===== src/rtl/vga_timing_1440x900.sv =====
// Raster timing for 1440x900@60 plus the VGA pin stage. Blanking and syncs are delayed
// through a PIPE_DLY-deep shift register so they reach the pins with the compositor's colour.
module vga_timing_1440x900 #(
  parameter int unsigned H_ACTIVE = 1440,
  parameter int unsigned H_FP     = 80,
  parameter int unsigned H_SYNC   = 152,
  parameter int unsigned H_BP     = 232,
  parameter int unsigned V_ACTIVE = 900,
  parameter int unsigned V_FP     = 1,
  parameter int unsigned V_SYNC   = 3,
  parameter int unsigned V_BP     = 28,
  parameter bit          H_POL    = 1'b0,
  parameter bit          V_POL    = 1'b1,
  parameter int unsigned PIPE_DLY = 1
) (
  input  logic        clk,
  input  logic        rst,
  output logic [10:0] curr_x,
  output logic [10:0] curr_y,
  output logic        frame_tick,
  input  logic [3:0]  draw_r,
  input  logic [3:0]  draw_g,
  input  logic [3:0]  draw_b,
  output logic [3:0]  vga_r,
  output logic [3:0]  vga_g,
  output logic [3:0]  vga_b,
  output logic        vga_hs,
  output logic        vga_vs
);

  localparam int unsigned H_TOTAL = H_ACTIVE + H_FP + H_SYNC + H_BP;
  localparam int unsigned V_TOTAL = V_ACTIVE + V_FP + V_SYNC + V_BP;

  localparam logic [10:0] HLast    = 11'(H_TOTAL - 1);
  localparam logic [10:0] VLast    = 11'(V_TOTAL - 1);
  localparam logic [10:0] HActEnd  = 11'(H_ACTIVE);
  localparam logic [10:0] VActEnd  = 11'(V_ACTIVE);
  localparam logic [10:0] HSyncBeg = 11'(H_ACTIVE + H_FP);
  localparam logic [10:0] HSyncEnd = 11'(H_ACTIVE + H_FP + H_SYNC);
  localparam logic [10:0] VSyncBeg = 11'(V_ACTIVE + V_FP);
  localparam logic [10:0] VSyncEnd = 11'(V_ACTIVE + V_FP + V_SYNC);

  logic [10:0] x_q, x_d;
  logic [10:0] y_q, y_d;
  logic        tick_q, tick_d;

  logic        act_raw, hs_raw, vs_raw;
  logic [PIPE_DLY-1:0] act_q, hs_q, vs_q;

  logic [3:0]  r_q, g_q, b_q;
  logic        hs_pin_q, vs_pin_q;

  // Raster counters
  always_comb begin
    x_d = x_q + 11'd1;
    y_d = y_q;
    if (x_q == HLast) begin
      x_d = '0;
      y_d = (y_q == VLast) ? '0 : y_q + 11'd1;
    end
  end

  // Next state is (0,0) only on the frame wrap, so the tick lines up with that presentation.
  assign tick_d = (x_d == '0) && (y_d == '0);

  always_ff @(posedge clk) begin
    if (!rst) begin
      x_q    <= '0;
      y_q    <= '0;
      tick_q <= 1'b0;
    end else begin
      x_q    <= x_d;
      y_q    <= y_d;
      tick_q <= tick_d;
    end
  end

  // Raw decode of the current raster position
  always_comb begin
    act_raw = (x_q < HActEnd) && (y_q < VActEnd);
    hs_raw  = (x_q >= HSyncBeg) && (x_q < HSyncEnd);
    vs_raw  = (y_q >= VSyncBeg) && (y_q < VSyncEnd);
  end

  // Alignment delay: matches the compositor's latency from curr_x/curr_y to draw_*.
  always_ff @(posedge clk) begin
    if (!rst) begin
      act_q <= '0;
      hs_q  <= '0;
      vs_q  <= '0;
    end else begin
      act_q[0] <= act_raw;
      hs_q[0]  <= hs_raw;
      vs_q[0]  <= vs_raw;
      for (int i = 1; i < int'(PIPE_DLY); i++) begin
        act_q[i] <= act_q[i-1];
        hs_q[i]  <= hs_q[i-1];
        vs_q[i]  <= vs_q[i-1];
      end
    end
  end

  // Pin stage; the colour register doubles as the single draw_* capture.
  always_ff @(posedge clk) begin
    if (!rst) begin
      r_q      <= 4'h0;
      g_q      <= 4'h0;
      b_q      <= 4'h0;
      hs_pin_q <= ~H_POL;
      vs_pin_q <= ~V_POL;
    end else begin
      r_q      <= act_q[PIPE_DLY-1] ? draw_r : 4'h0;
      g_q      <= act_q[PIPE_DLY-1] ? draw_g : 4'h0;
      b_q      <= act_q[PIPE_DLY-1] ? draw_b : 4'h0;
      hs_pin_q <= hs_q[PIPE_DLY-1] ? H_POL : ~H_POL;
      vs_pin_q <= vs_q[PIPE_DLY-1] ? V_POL : ~V_POL;
    end
  end

  assign curr_x     = x_q;
  assign curr_y     = y_q;
  assign frame_tick = tick_q;
  assign vga_r      = r_q;
  assign vga_g      = g_q;
  assign vga_b      = b_q;
  assign vga_hs     = hs_pin_q;
  assign vga_vs     = vs_pin_q;

endmodule


===== config.mk =====
export PLATFORM = ihp-sg13g2
export DESIGN_NAME = vga_timing_1440x900
export DESIGN_NICKNAME = d
export VERILOG_FILES = /design/src/rtl/vga_timing_1440x900.sv
export SDC_FILE = /design/constraint.sdc
export NUM_CORES = 1
export LEC_CHECK = 0
export BUFFER_PORTS_ARGS = -buffer_cell sg13g2_buf_2
export CAP_MARGIN = 0
export CORE_MARGIN = 22
export CORE_UTILIZATION = 55
export DETAILED_ROUTE_END_ITERATION = 6
export GPL_TIMING_DRIVEN = 1
export PLACE_DENSITY_LB_ADDON = 0.25
export RECOVER_POWER = 50
export SETUP_SLACK_MARGIN = 0.1
export SYNTH_ARGS = -nofsm -noshare
export SYNTH_HDL_FRONTEND = slang
export SYNTH_SLANG_ARGS = --single-unit

===== constraint.sdc =====
create_clock -name clk -period 3 [get_ports clk]
set_clock_uncertainty 0.05 [all_clocks]
set_input_delay 0.3 -clock clk [delete_from_list [all_inputs] [get_ports clk]]
set_output_delay 0.3 -clock clk [all_outputs]
set_load 0.02 [all_outputs]

==> metrics, run 1 <==
total power=0.000987 W; critical-path maximum fanout=7; CP Buf/Inv Count=0; Nets=between 300 and 400; slew margin rel.=0.838; syn avg cell area=roughly 18 um2; post-cts hold buffer count=0; dpl ws=roughly 1.3 ns; fillcell total=356; RSZ-0062 raised after global routing=false; synth unique cells=29; initial antenna violation count=0; Residual DRC=0; CTS root buffer=buf_4; worst path cell trace=and4_1 -> and4_1 -> nand4_1 -> o21ai_1 -> a22oi_1 -> a221oi_1; Peak VDD IR=0.00170 V; Post-CTS Setup Bufs=0; final wirelength=approximately 6400 um; CP Capture Type=register; Final HPWL DP=5110 um; vias per cell=5.13; vias in the first global route=1646; sequential area share after synthesis=0.543; R2R depth=6; routability cong.=0.537; Clk pin slew, worst setup/hold paths=0.04 ns; Routed Antenna Nets=0; Min-Delay Path Depth=2; CP startpoint kind=register; crit share post-route=0.560; H-tree levels=3; max_cap viols=0; largest net degree at the start of global routing=9; CP peak stage delay=0.37 ns; # clock sinks=40; final slew viol count=0; Metal4 Use GR=0; critical path data required time=3.04 ns; Setup-failing EPs final=0; slowest stage cell, crit path=nand4_1; Critical Path AT=1.72 ns; total CTS buffers=9; die area=15600 um2; Metal2 usage=0.162; first-pass GRT wire length=~10000 um; CTS tree=built; crit-path leading delay family=simple AND/OR/NAND/NOR gates; setup tns final=0 ns; Metal3 usage=0.0873; Initial Util=0.563; Core ar.=6400 um2; final worst slack=1.32 ns; WS Path Type=reg2reg; Clock Path Buffers=2; routed via count=1540; area of the multi-input gates=1480 um2; gr ovfl total=0; share of cells above drive strength 1=0.137; CP dominant cell by count=and4_1; Hold Path Class=in2reg; synth warn=1; Die W=125 um; status=complete, no violations; mapped cell area=3610 um2; max-fanout violation count=0; Synth-to-Final Area Change=21.1%; area occupied by registers=1960 um2; Placement Rows=21; final hold violation count=0; gr usage total=0.0598; P_leak=139 nW; gr busiest metal=Metal2; Crit path depth=6; diodes inserted=0; IO Pins=51; Syn Inst Count=204; first drt pass iteration count=4; fmax=595 MHz; number of buffers added on ports=50; pwr/cell area=between 200 and 250 nW/um2; worst slew pin tran=roughly 0.41 ns; tap cells=0; Die H=125 um; Seq cells post-synth=40; DR WL/cell=21.3 um; Final min period=1.68 ns; post-cts repair resize count=0; worst skew pair latency=0.22 ns; DR iter-0 viols=88
[cell usage after synthesis]
cell type,count,area [um2]
inv_1,7,38.1
a221oi_1,2,29.0
or2_1,2,18.1
buf_2,1,9.07
a21oi_1,4,36.3
nor4_1,3,32.7
nand3b_1,4,50.8
and2_1,17,154
nor2_1,30,218
nand4_1,9,98.0
or4_2,1,16.3
and4_1,3,43.5
nand2_1,13,94.3
buf_1,3,21.8
nor3_1,7,63.5
buf_4,5,72.6
buf_8,1,23.6
mux2_1,1,18.1
a22oi_1,1,10.8
xor2_1,13,189
tiehi,1,7.26
xnor2_1,10,145
nand2b_1,2,18.1
or3_1,2,25.4
o21ai_1,10,90.7
nor2_2,2,21.8
dfrbpq_1,40,1960
nand3_1,7,63.5
and3_1,3,38.1
[path summary, 6_finish.rpt]
path	startpoint	endpoint	slack [ns]
worst max register to register	curr_x[0]	frame_tick	1.32
worst min-delay path	draw_b[1]	vga_b[1]	0.17
worst min register to register	hs_q	vga_hs	0.20
worst max-delay path	curr_x[0]	frame_tick	1.32
[cells by family after synthesis]
family | share of synthesized area
other cells | 0.00201
mux | 0.00503
buf+inv | 0.0458
xor+xnor | 0.0926
flops | 0.543
simple gates | 0.265
compound gates | 0.0463
[state kept, by name, indices dropped and copies added, names as in the netlist]
name and cells:
curr_y 11, act_q 1, curr_x 11, vga_b 4
vga_g 4, hs_q 1, vga_hs 1, vga_vs 1
vga_r 4, frame_tick 1, vs_q 1
[power breakdown]
part,total [W],internal [W],switching [W]
clock,0.000221,0.000110,0.000111
combinational,0.0000336,0.0000119,0.0000216
sequential,0.000733,0.000729,0.00000384
[final cells by class]
class | instances | area share
tie cells | 40 | 0.0665
clock buffers | 9 | 0.0299
multi-input cells | 146 | 0.338
inverters | 7 | 0.00872
flip-flops and latches | 40 | 0.449
repair buffers | 58 | 0.108
[per-layer routing]
| metal | part of all wire | wire length [um] | up-vias |
|---|---|---|---|
| Metal2 | 0.57 | 3670 | 651 |
| Metal3 | 0.41 | 2650 | 18 |
| Metal4 | 0.011 | 73 | 0 |
| Metal5 | 0 | 0 | - |
| Metal1 | - | - | 871 |
[placed cells by master, fill, tap and decap left out]
cell,Yosys,final
and2_1,17,17
and3_1,3,3
o21ai_1,10,10
nand3_1,7,7
nor3_1,7,7
or2_1,2,2
a221oi_1,2,2
buf_2,1,29
mux2_1,1,1
nor4_1,3,3
nand3b_1,4,4
xnor2_1,10,10
nand2b_1,2,2
nor2_2,2,2
a22oi_1,1,1
or3_1,2,2
or4_2,1,1
nand2_1,13,13
a21oi_1,4,4
inv_1,7,7
nor2_1,30,30
buf_1,3,29
dfrbpq_1,40,40
nand4_1,9,9
and4_1,3,3
xor2_1,13,13
tiehi,1,40
buf_4,5,9
[through the flow]
| step | utilization | hold WS [ns] | std cells | cell area, um2 |
|---|---|---|---|---|
| after floorplan | - | 0.180 | 243 | 3890 |
| after global placement | 0.668 | 0.187 | 291 | 4270 |
| after detailed placement | 0.668 | 0.195 | 291 | 4270 |
| after CTS | 0.688 | 0.164 | 300 | 4410 |
| after global routing | 0.682 | 0.148 | 300 | 4370 |
| final | 0.682 | 0.170 | 300 | 4370 |
(Power assumes the default switching activity.)
==> inputs of run 2 (changes only) <==
--- a/config.mk
+++ b/config.mk
@@ -5,10 +5,11 @@
 export SDC_FILE = /design/constraint.sdc
 export NUM_CORES = 1
 export LEC_CHECK = 0
+export ABC_AREA = 1
 export BUFFER_PORTS_ARGS = -buffer_cell sg13g2_buf_2
 export CAP_MARGIN = 0
 export CORE_MARGIN = 22
-export CORE_UTILIZATION = 55
+export CORE_UTILIZATION = 48
 export DETAILED_ROUTE_END_ITERATION = 6
 export GPL_TIMING_DRIVEN = 1
 export PLACE_DENSITY_LB_ADDON = 0.25
==> constraint.sdc (replaced) <==
create_clock -name clk -period 1.48 [get_ports clk]
set_clock_uncertainty 0.05 [all_clocks]
set_input_delay 0.148 -clock clk [delete_from_list [all_inputs] [get_ports clk]]
set_output_delay 0.148 -clock clk [all_outputs]
set_load 0.02 [all_outputs]
==> run 2 against run 1 <==
The run now ends with negative setup slack unresolved. Sequential share of layout area down 4.4 points. Utilization up 1.7 points. Non-clock buffer count up 53. Synthesized area down 4.9%. Critical path type unchanged.
==> metrics, run 2 <==
slowest stage cell, crit path=dfrbpq_2; first-pass GRT wire length=11000 um; multiplexer share of the synthesized area=0; final hold violation count=0; highest-count cells in the layout ignoring fill and taps=buf_1 (71), buf_2 (46), tiehi (40), dfrbpq_1 (29), nor2_1 (26); Min-Delay Path Depth=2; Hold Path Class=in2reg; setup tns final=-0.145 ns; tap cells=0; pwr/cell area=429 nW/um2; Routed Antenna Nets=0; CP startpoint kind=register; synth cell count leaders=dfrbpq_1 (40), nor2_1 (32), nand2_1 (30), inv_1 (28), nor3_1 (17); post-layout util=0.700; simple-gate share of the synthesized area=0.323; slew margin rel.=0.923; CTS tree=built; routed via count=1788; most common cell in the netlist=dfrbpq_1; Syn Inst Count=218; CTS root buffer=buf_4; Residual DRC=0; synth unique cells=22; status=finished, violations left; RSZ-0062 raised after global routing=true; vias in the first global route=1876; max_cap viols=0; Synth-to-Final Area Change=42.5%; Hold Path End=vga_g[1]; total CTS buffers=9; xor/xnor share of the synthesized area=0.0127; first drt pass iteration count=4; DR WL/cell=19.3 um; die area=about 17000 um2; worst path cell trace=nand2_2 -> buf_1 -> buf_2 -> buf_2 -> buf_2 -> buf_1 -> buf_2 -> buf_1 -> buf_1 -> buf_1 -> buf_1 -> buf_1 -> buf_1 -> buf_1 -> buf_2 -> nor2_2 -> nor2_2 -> nor3_2; gr usage total=0.0624; critical-path maximum fanout=2; DR iter-0 viols=146; CP Capture Type=register; commonest non-fill, non-tap cell in the layout=buf_1; CP dominant cell by count=buf_1; Clk pin slew, worst setup/hold paths=0.05 ns; # clock sinks=40; final worst slack=-0.0803 ns; HP Start=draw_g[1]; Nets=389; Final HPWL DP=5380 um; sequential area share after synthesis=0.571; Final min period=between 1.5 and 2 ns; number of buffers added on ports=50; Peak VDD IR=0.00465 V; final slew viol count=0; share of cells above drive strength 1=0.258; critical path data required time=1.53 ns; dominant cells by area after synthesis=dfrbpq_1 (57%), nor2_1 (6.8%), nand2_1 (6.3%); mapped cell area=3430 um2; Fin Hold WS=0.0220 ns; Synth top area share=0.571; diodes inserted=0; Initial Util=0.491; Die H=129 um; RR Startpoint=curr_x[0]; FF-to-FF setup slack=-0.08 ns; largest family of logic cells by synthesized area=simple AND/OR/NAND/NOR gates; worst skew pair latency=0.23 ns; P_leak=152 nW; gr ovfl total=0; max-fanout violation count=0; post-synthesis compound-gate area fraction=0.0333; Core ar.=roughly 7000 um2; RR Endpoint=curr_x[3]; Top FF cell, synth=dfrbpq_1; synth warn=1; initial antenna violation count=0; R2R depth=18; WS Path Type=reg2reg; routability cong.=0.513; H-tree levels=3; Setup-failing EPs final=2; worst slew pin tran=0.194 ns; Critical Path AT=between 1.5 and 2 ns; post-synth top area cell=dfrbpq_1; violated checks=negative setup slack; total power=0.00210 W; Placement Rows=22; vias per cell=4.71; IO Pins=51; syn avg cell area=15.7 um2; largest net degree at the start of global routing=9; Die W=129 um; CP peak stage delay=0.19 ns; final wirelength=7350 um; Seq cells post-synth=40; Clock Path Buffers=2; fmax=641 MHz; crit share post-route=1.05
==> run 2: stage by stage <==
stage	cell area, um2	setup slack [ns]	instances
after floorplan	3740	0.0506	257
after global placement	4370	-0.0322	333
after detailed placement	4370	-0.0681	333
after CTS	4770	0.0360	374
after global routing	4890	-0.178	380
final	4890	-0.0803	380
==> run 2: how the worst max path moves through the flow <==
stage                     startpoint    endpoint  slack [ns]
final                      curr_x[0]   curr_x[3]       -0.08
after global routing       curr_x[1]   curr_x[3]       -0.18
after CTS                  curr_x[0]  frame_tick        0.04
after detailed placement   curr_x[0]  frame_tick       -0.07
after global placement     curr_x[0]  frame_tick       -0.03
after floorplan            curr_x[9]  frame_tick        0.05
==> run 2: kinds of logic (layout without fill, tap and decap cells) <==
| kind of cell | Yosys count | in the layout |
|---|---|---|
| flip-flops | 40 | 40 |
| buffers and inverters | 32 | 155 |
| XOR/XNOR | 3 | 3 |
| other | 1 | 40 |
| AO/OA/AOI/OAI | 12 | 12 |
| AND/OR/NAND/NOR | 130 | 130 |
==> run 2: timing repair <==
action / in CTS / in global routing
setup buffers: 25 / 6
hold buffers: 0 / 0
pin swaps: 9 / 18
resized for setup: 10 / 28
endpoints found under the setup margin: 1 / 11
endpoints found under the hold margin: 0 / 0
==> run 2: final cells by class <==
cell class / instances / area, um2
Timing Repair Buffer: 111 / 905
Inverter: 28 / 161
Multi-Input combinational cell: 145 / 1370
Tie cell: 40 / 290
Fill cell: 372 / 2100
Clock buffer: 16 / 181
Sequential cell: 40 / 1980
==> run 2: power breakdown <==
part | switching [W] | internal (W) | total (W)
Clock | 0.000256 | 0.000276 | 0.000532
Combinational | 0.0000502 | 0.0000348 | 0.0000851
Sequential | 0.00000429 | 0.00148 | 0.00148
Total | 0.000310 | 0.00179 | 0.00210
==> run 2: layer usage <==
layer / up-vias / GRT usage / routed length, um
Metal4: 0 / 0 / 165
Metal5: - / 0 / 0
Metal3: 35 / 0.0944 / 3180
Metal1: 1007 / - / -
Metal2: 746 / 0.164 / 4000
==> run 2: critical path: cells and delay by family (launching register included) <==
kind                   cells  cell delay (ns)
and+or+nand+nor            4             0.26
buffers and inverters     14             0.94
DFF                        1             0.19
==> inputs of run 3 (changes only) <==
--- a/config.mk
+++ b/config.mk
@@ -9,12 +9,13 @@
 export BUFFER_PORTS_ARGS = -buffer_cell sg13g2_buf_2
 export CAP_MARGIN = 0
 export CORE_MARGIN = 22
-export CORE_UTILIZATION = 48
+export CORE_UTILIZATION = 53
 export DETAILED_ROUTE_END_ITERATION = 6
 export GPL_TIMING_DRIVEN = 1
 export PLACE_DENSITY_LB_ADDON = 0.25
 export RECOVER_POWER = 50
 export SETUP_SLACK_MARGIN = 0.1
+export SKIP_CTS_REPAIR_TIMING = 1
 export SYNTH_ARGS = -nofsm -noshare
 export SYNTH_HDL_FRONTEND = slang
 export SYNTH_SLANG_ARGS = --single-unit
==> constraint.sdc (replaced) <==
create_clock -name clk -period 1.7 [get_ports clk]
set_clock_uncertainty 0.05 [all_clocks]
set_input_delay 0.17 -clock clk [delete_from_list [all_inputs] [get_ports clk]]
set_output_delay 0.17 -clock clk [all_outputs]
set_load 0.02 [all_outputs]
==> run 3 against run 2 <==
The flow now finishes without violations. Critical path depth decreased by 6. Clock power down 25%. Register-to-register slack improved by 0.21 ns. Highest routed layer unchanged. Worst hold slack improved by 0.024 ns. Critical path type unchanged. Sequential share of layout area grew 3.5 points. Power fell by 17%. Cell area decreased by 8.3%. Non-clock buffer count shrank 31. Setup slack better by 0.21 ns.
==> metrics, run 3 (synthesis results as in run 2) <==
vias in the first global route=1673; Initial Util=0.539; max-fanout violation count=0; routability cong.=between 0.5 and 0.6; total CTS buffers=9; Die W=124 um; Peak VDD IR=0.00228 V; # clock sinks=40; R2R depth=12; fmax=635 MHz; Final HPWL DP=5110 um; Clk pin slew, worst setup/hold paths=0.04 ns; CP peak stage delay=about 0.21 ns; Hold Path End=vga_b[2]; Crit path depth=12; final worst slack=0.126 ns; RSZ-0062 raised after global routing=true; first-pass GRT wire length=10300 um; CTS root buffer=buf_4; Nets=358; number of buffers added on ports=50; gr ovfl total=0; Min-Delay Path Depth=2; slowest stage cell, crit path=dfrbpq_2; CP Capture Type=register; Synth-to-Final Area Change=30.7%; CP dominant cell by count=nand3_1; Clock Path Buffers=2; gr usage total=0.0603; RR Startpoint=curr_x[8]; worst skew pair latency=roughly 0.22 ns; critical-path maximum fanout=4; DR iter-0 viols=82; Area after DPL=4190 um2; slew margin rel.=0.934; max_cap viols=0; FF-to-FF setup slack=0.13 ns; status=complete, no violations; initial antenna violation count=0; post-layout util=0.705; final non-filler cell area=4480 um2; H-tree levels=3; highest-count cells in the layout ignoring fill and taps=buf_1 (50), tiehi (40), dfrbpq_1 (32), nor2_1 (31), buf_2 (29); largest net degree at the start of global routing=9; crit-path leading delay family=simple AND/OR/NAND/NOR gates; commonest non-fill, non-tap cell in the layout=buf_1; worst slew pin tran=~0.17 ns; Final min period=1.57 ns; HP Start=draw_b[2]; Hold Path Class=in2reg; crit share post-route=0.926; Core ar.=~6400 um2; share of cells above drive strength 1=0.173; Layout Cells excl Fill=342; Critical Path AT=1.63 ns; worst path cell trace=nand3_1 -> nor2_2 -> nand3_1 -> buf_1 -> nor3_2 -> nand3_1 -> buf_1 -> nand3_1 -> nand3_1 -> nor2b_1 -> nand2_1 -> nor2b_1; Setup-failing EPs final=0; final hold violation count=0; CP Buf/Inv Count=2; IO Pins=51; final wirelength=6630 um; diodes inserted=0; first drt pass iteration count=4; Placement Rows=21; pwr/cell area=390 nW/um2; DR WL/cell=19.4 um; Routed Antenna Nets=0; CTS tree=built; P_leak=134 nW; tap cells=0; WS Path Type=reg2reg; die area=15500 um2; Die H=124 um; CP startpoint kind=register; dpl cells=313; critical path data required time=1.76 ns; final slew viol count=0; Residual DRC=0; RR Endpoint=frame_tick; dpl ws=0.0688 ns; vias per cell=4.99; routed via count=roughly 1.7k
-- run 3: changes by cell type in the layout (fill, tap and decap cells not counted), moves of 4 or more --
cell	before	now
buf_1	71	50
buf_2	46	29
nor2_1	26	31
nor2_2	8	3
nand2_1	23	27
nand2_2	8	4
-- run 3: layer usage --
layer,routed length (um),vias to the layer above,GRT usage,part of all wire
Metal5,0,-,0,0
Metal1,-,942,-,-
Metal2,3660,734,0.158,0.55
Metal4,135,0,0,0.020
Metal3,2830,30,0.0917,0.43
-- run 3: per-stage QoR --
step	total power, W	TNS, ns	hold slack, ns
after floorplan	0.00134	0	0.181
after global placement	0.00137	0	0.185
after detailed placement	0.00137	0	0.189
after CTS	0.00176	0	0.0344
after global routing	0.00181	-0.00536	0.0181
final	0.00175	0	0.0456
-- run 3: how the worst max path moves through the flow --
stage / start / endpoint
floorplan: curr_x[9] / frame_tick
global placement: curr_x[9] / frame_tick
detailed placement: curr_x[9] / frame_tick
CTS: curr_x[9] / frame_tick
global route: curr_x[8] / frame_tick
finish: curr_x[8] / frame_tick
-- run 3: cell type report --
class                      count  area, um2
timing repair buffer          80        640
multi-input combinational    145       1300
clock buffer                   9        131
fill                         351       1880
tie                           40        290
sequential                    40       1970
inverter                      28        152
-- run 3: power by group --
part / total (W) / switching (W) / internal (W)
Sequential: 0.00129 / 0.00000380 / 0.00129
Combinational: 0.0000610 / 0.0000382 / 0.0000228
Clock: 0.000397 / 0.000203 / 0.000194
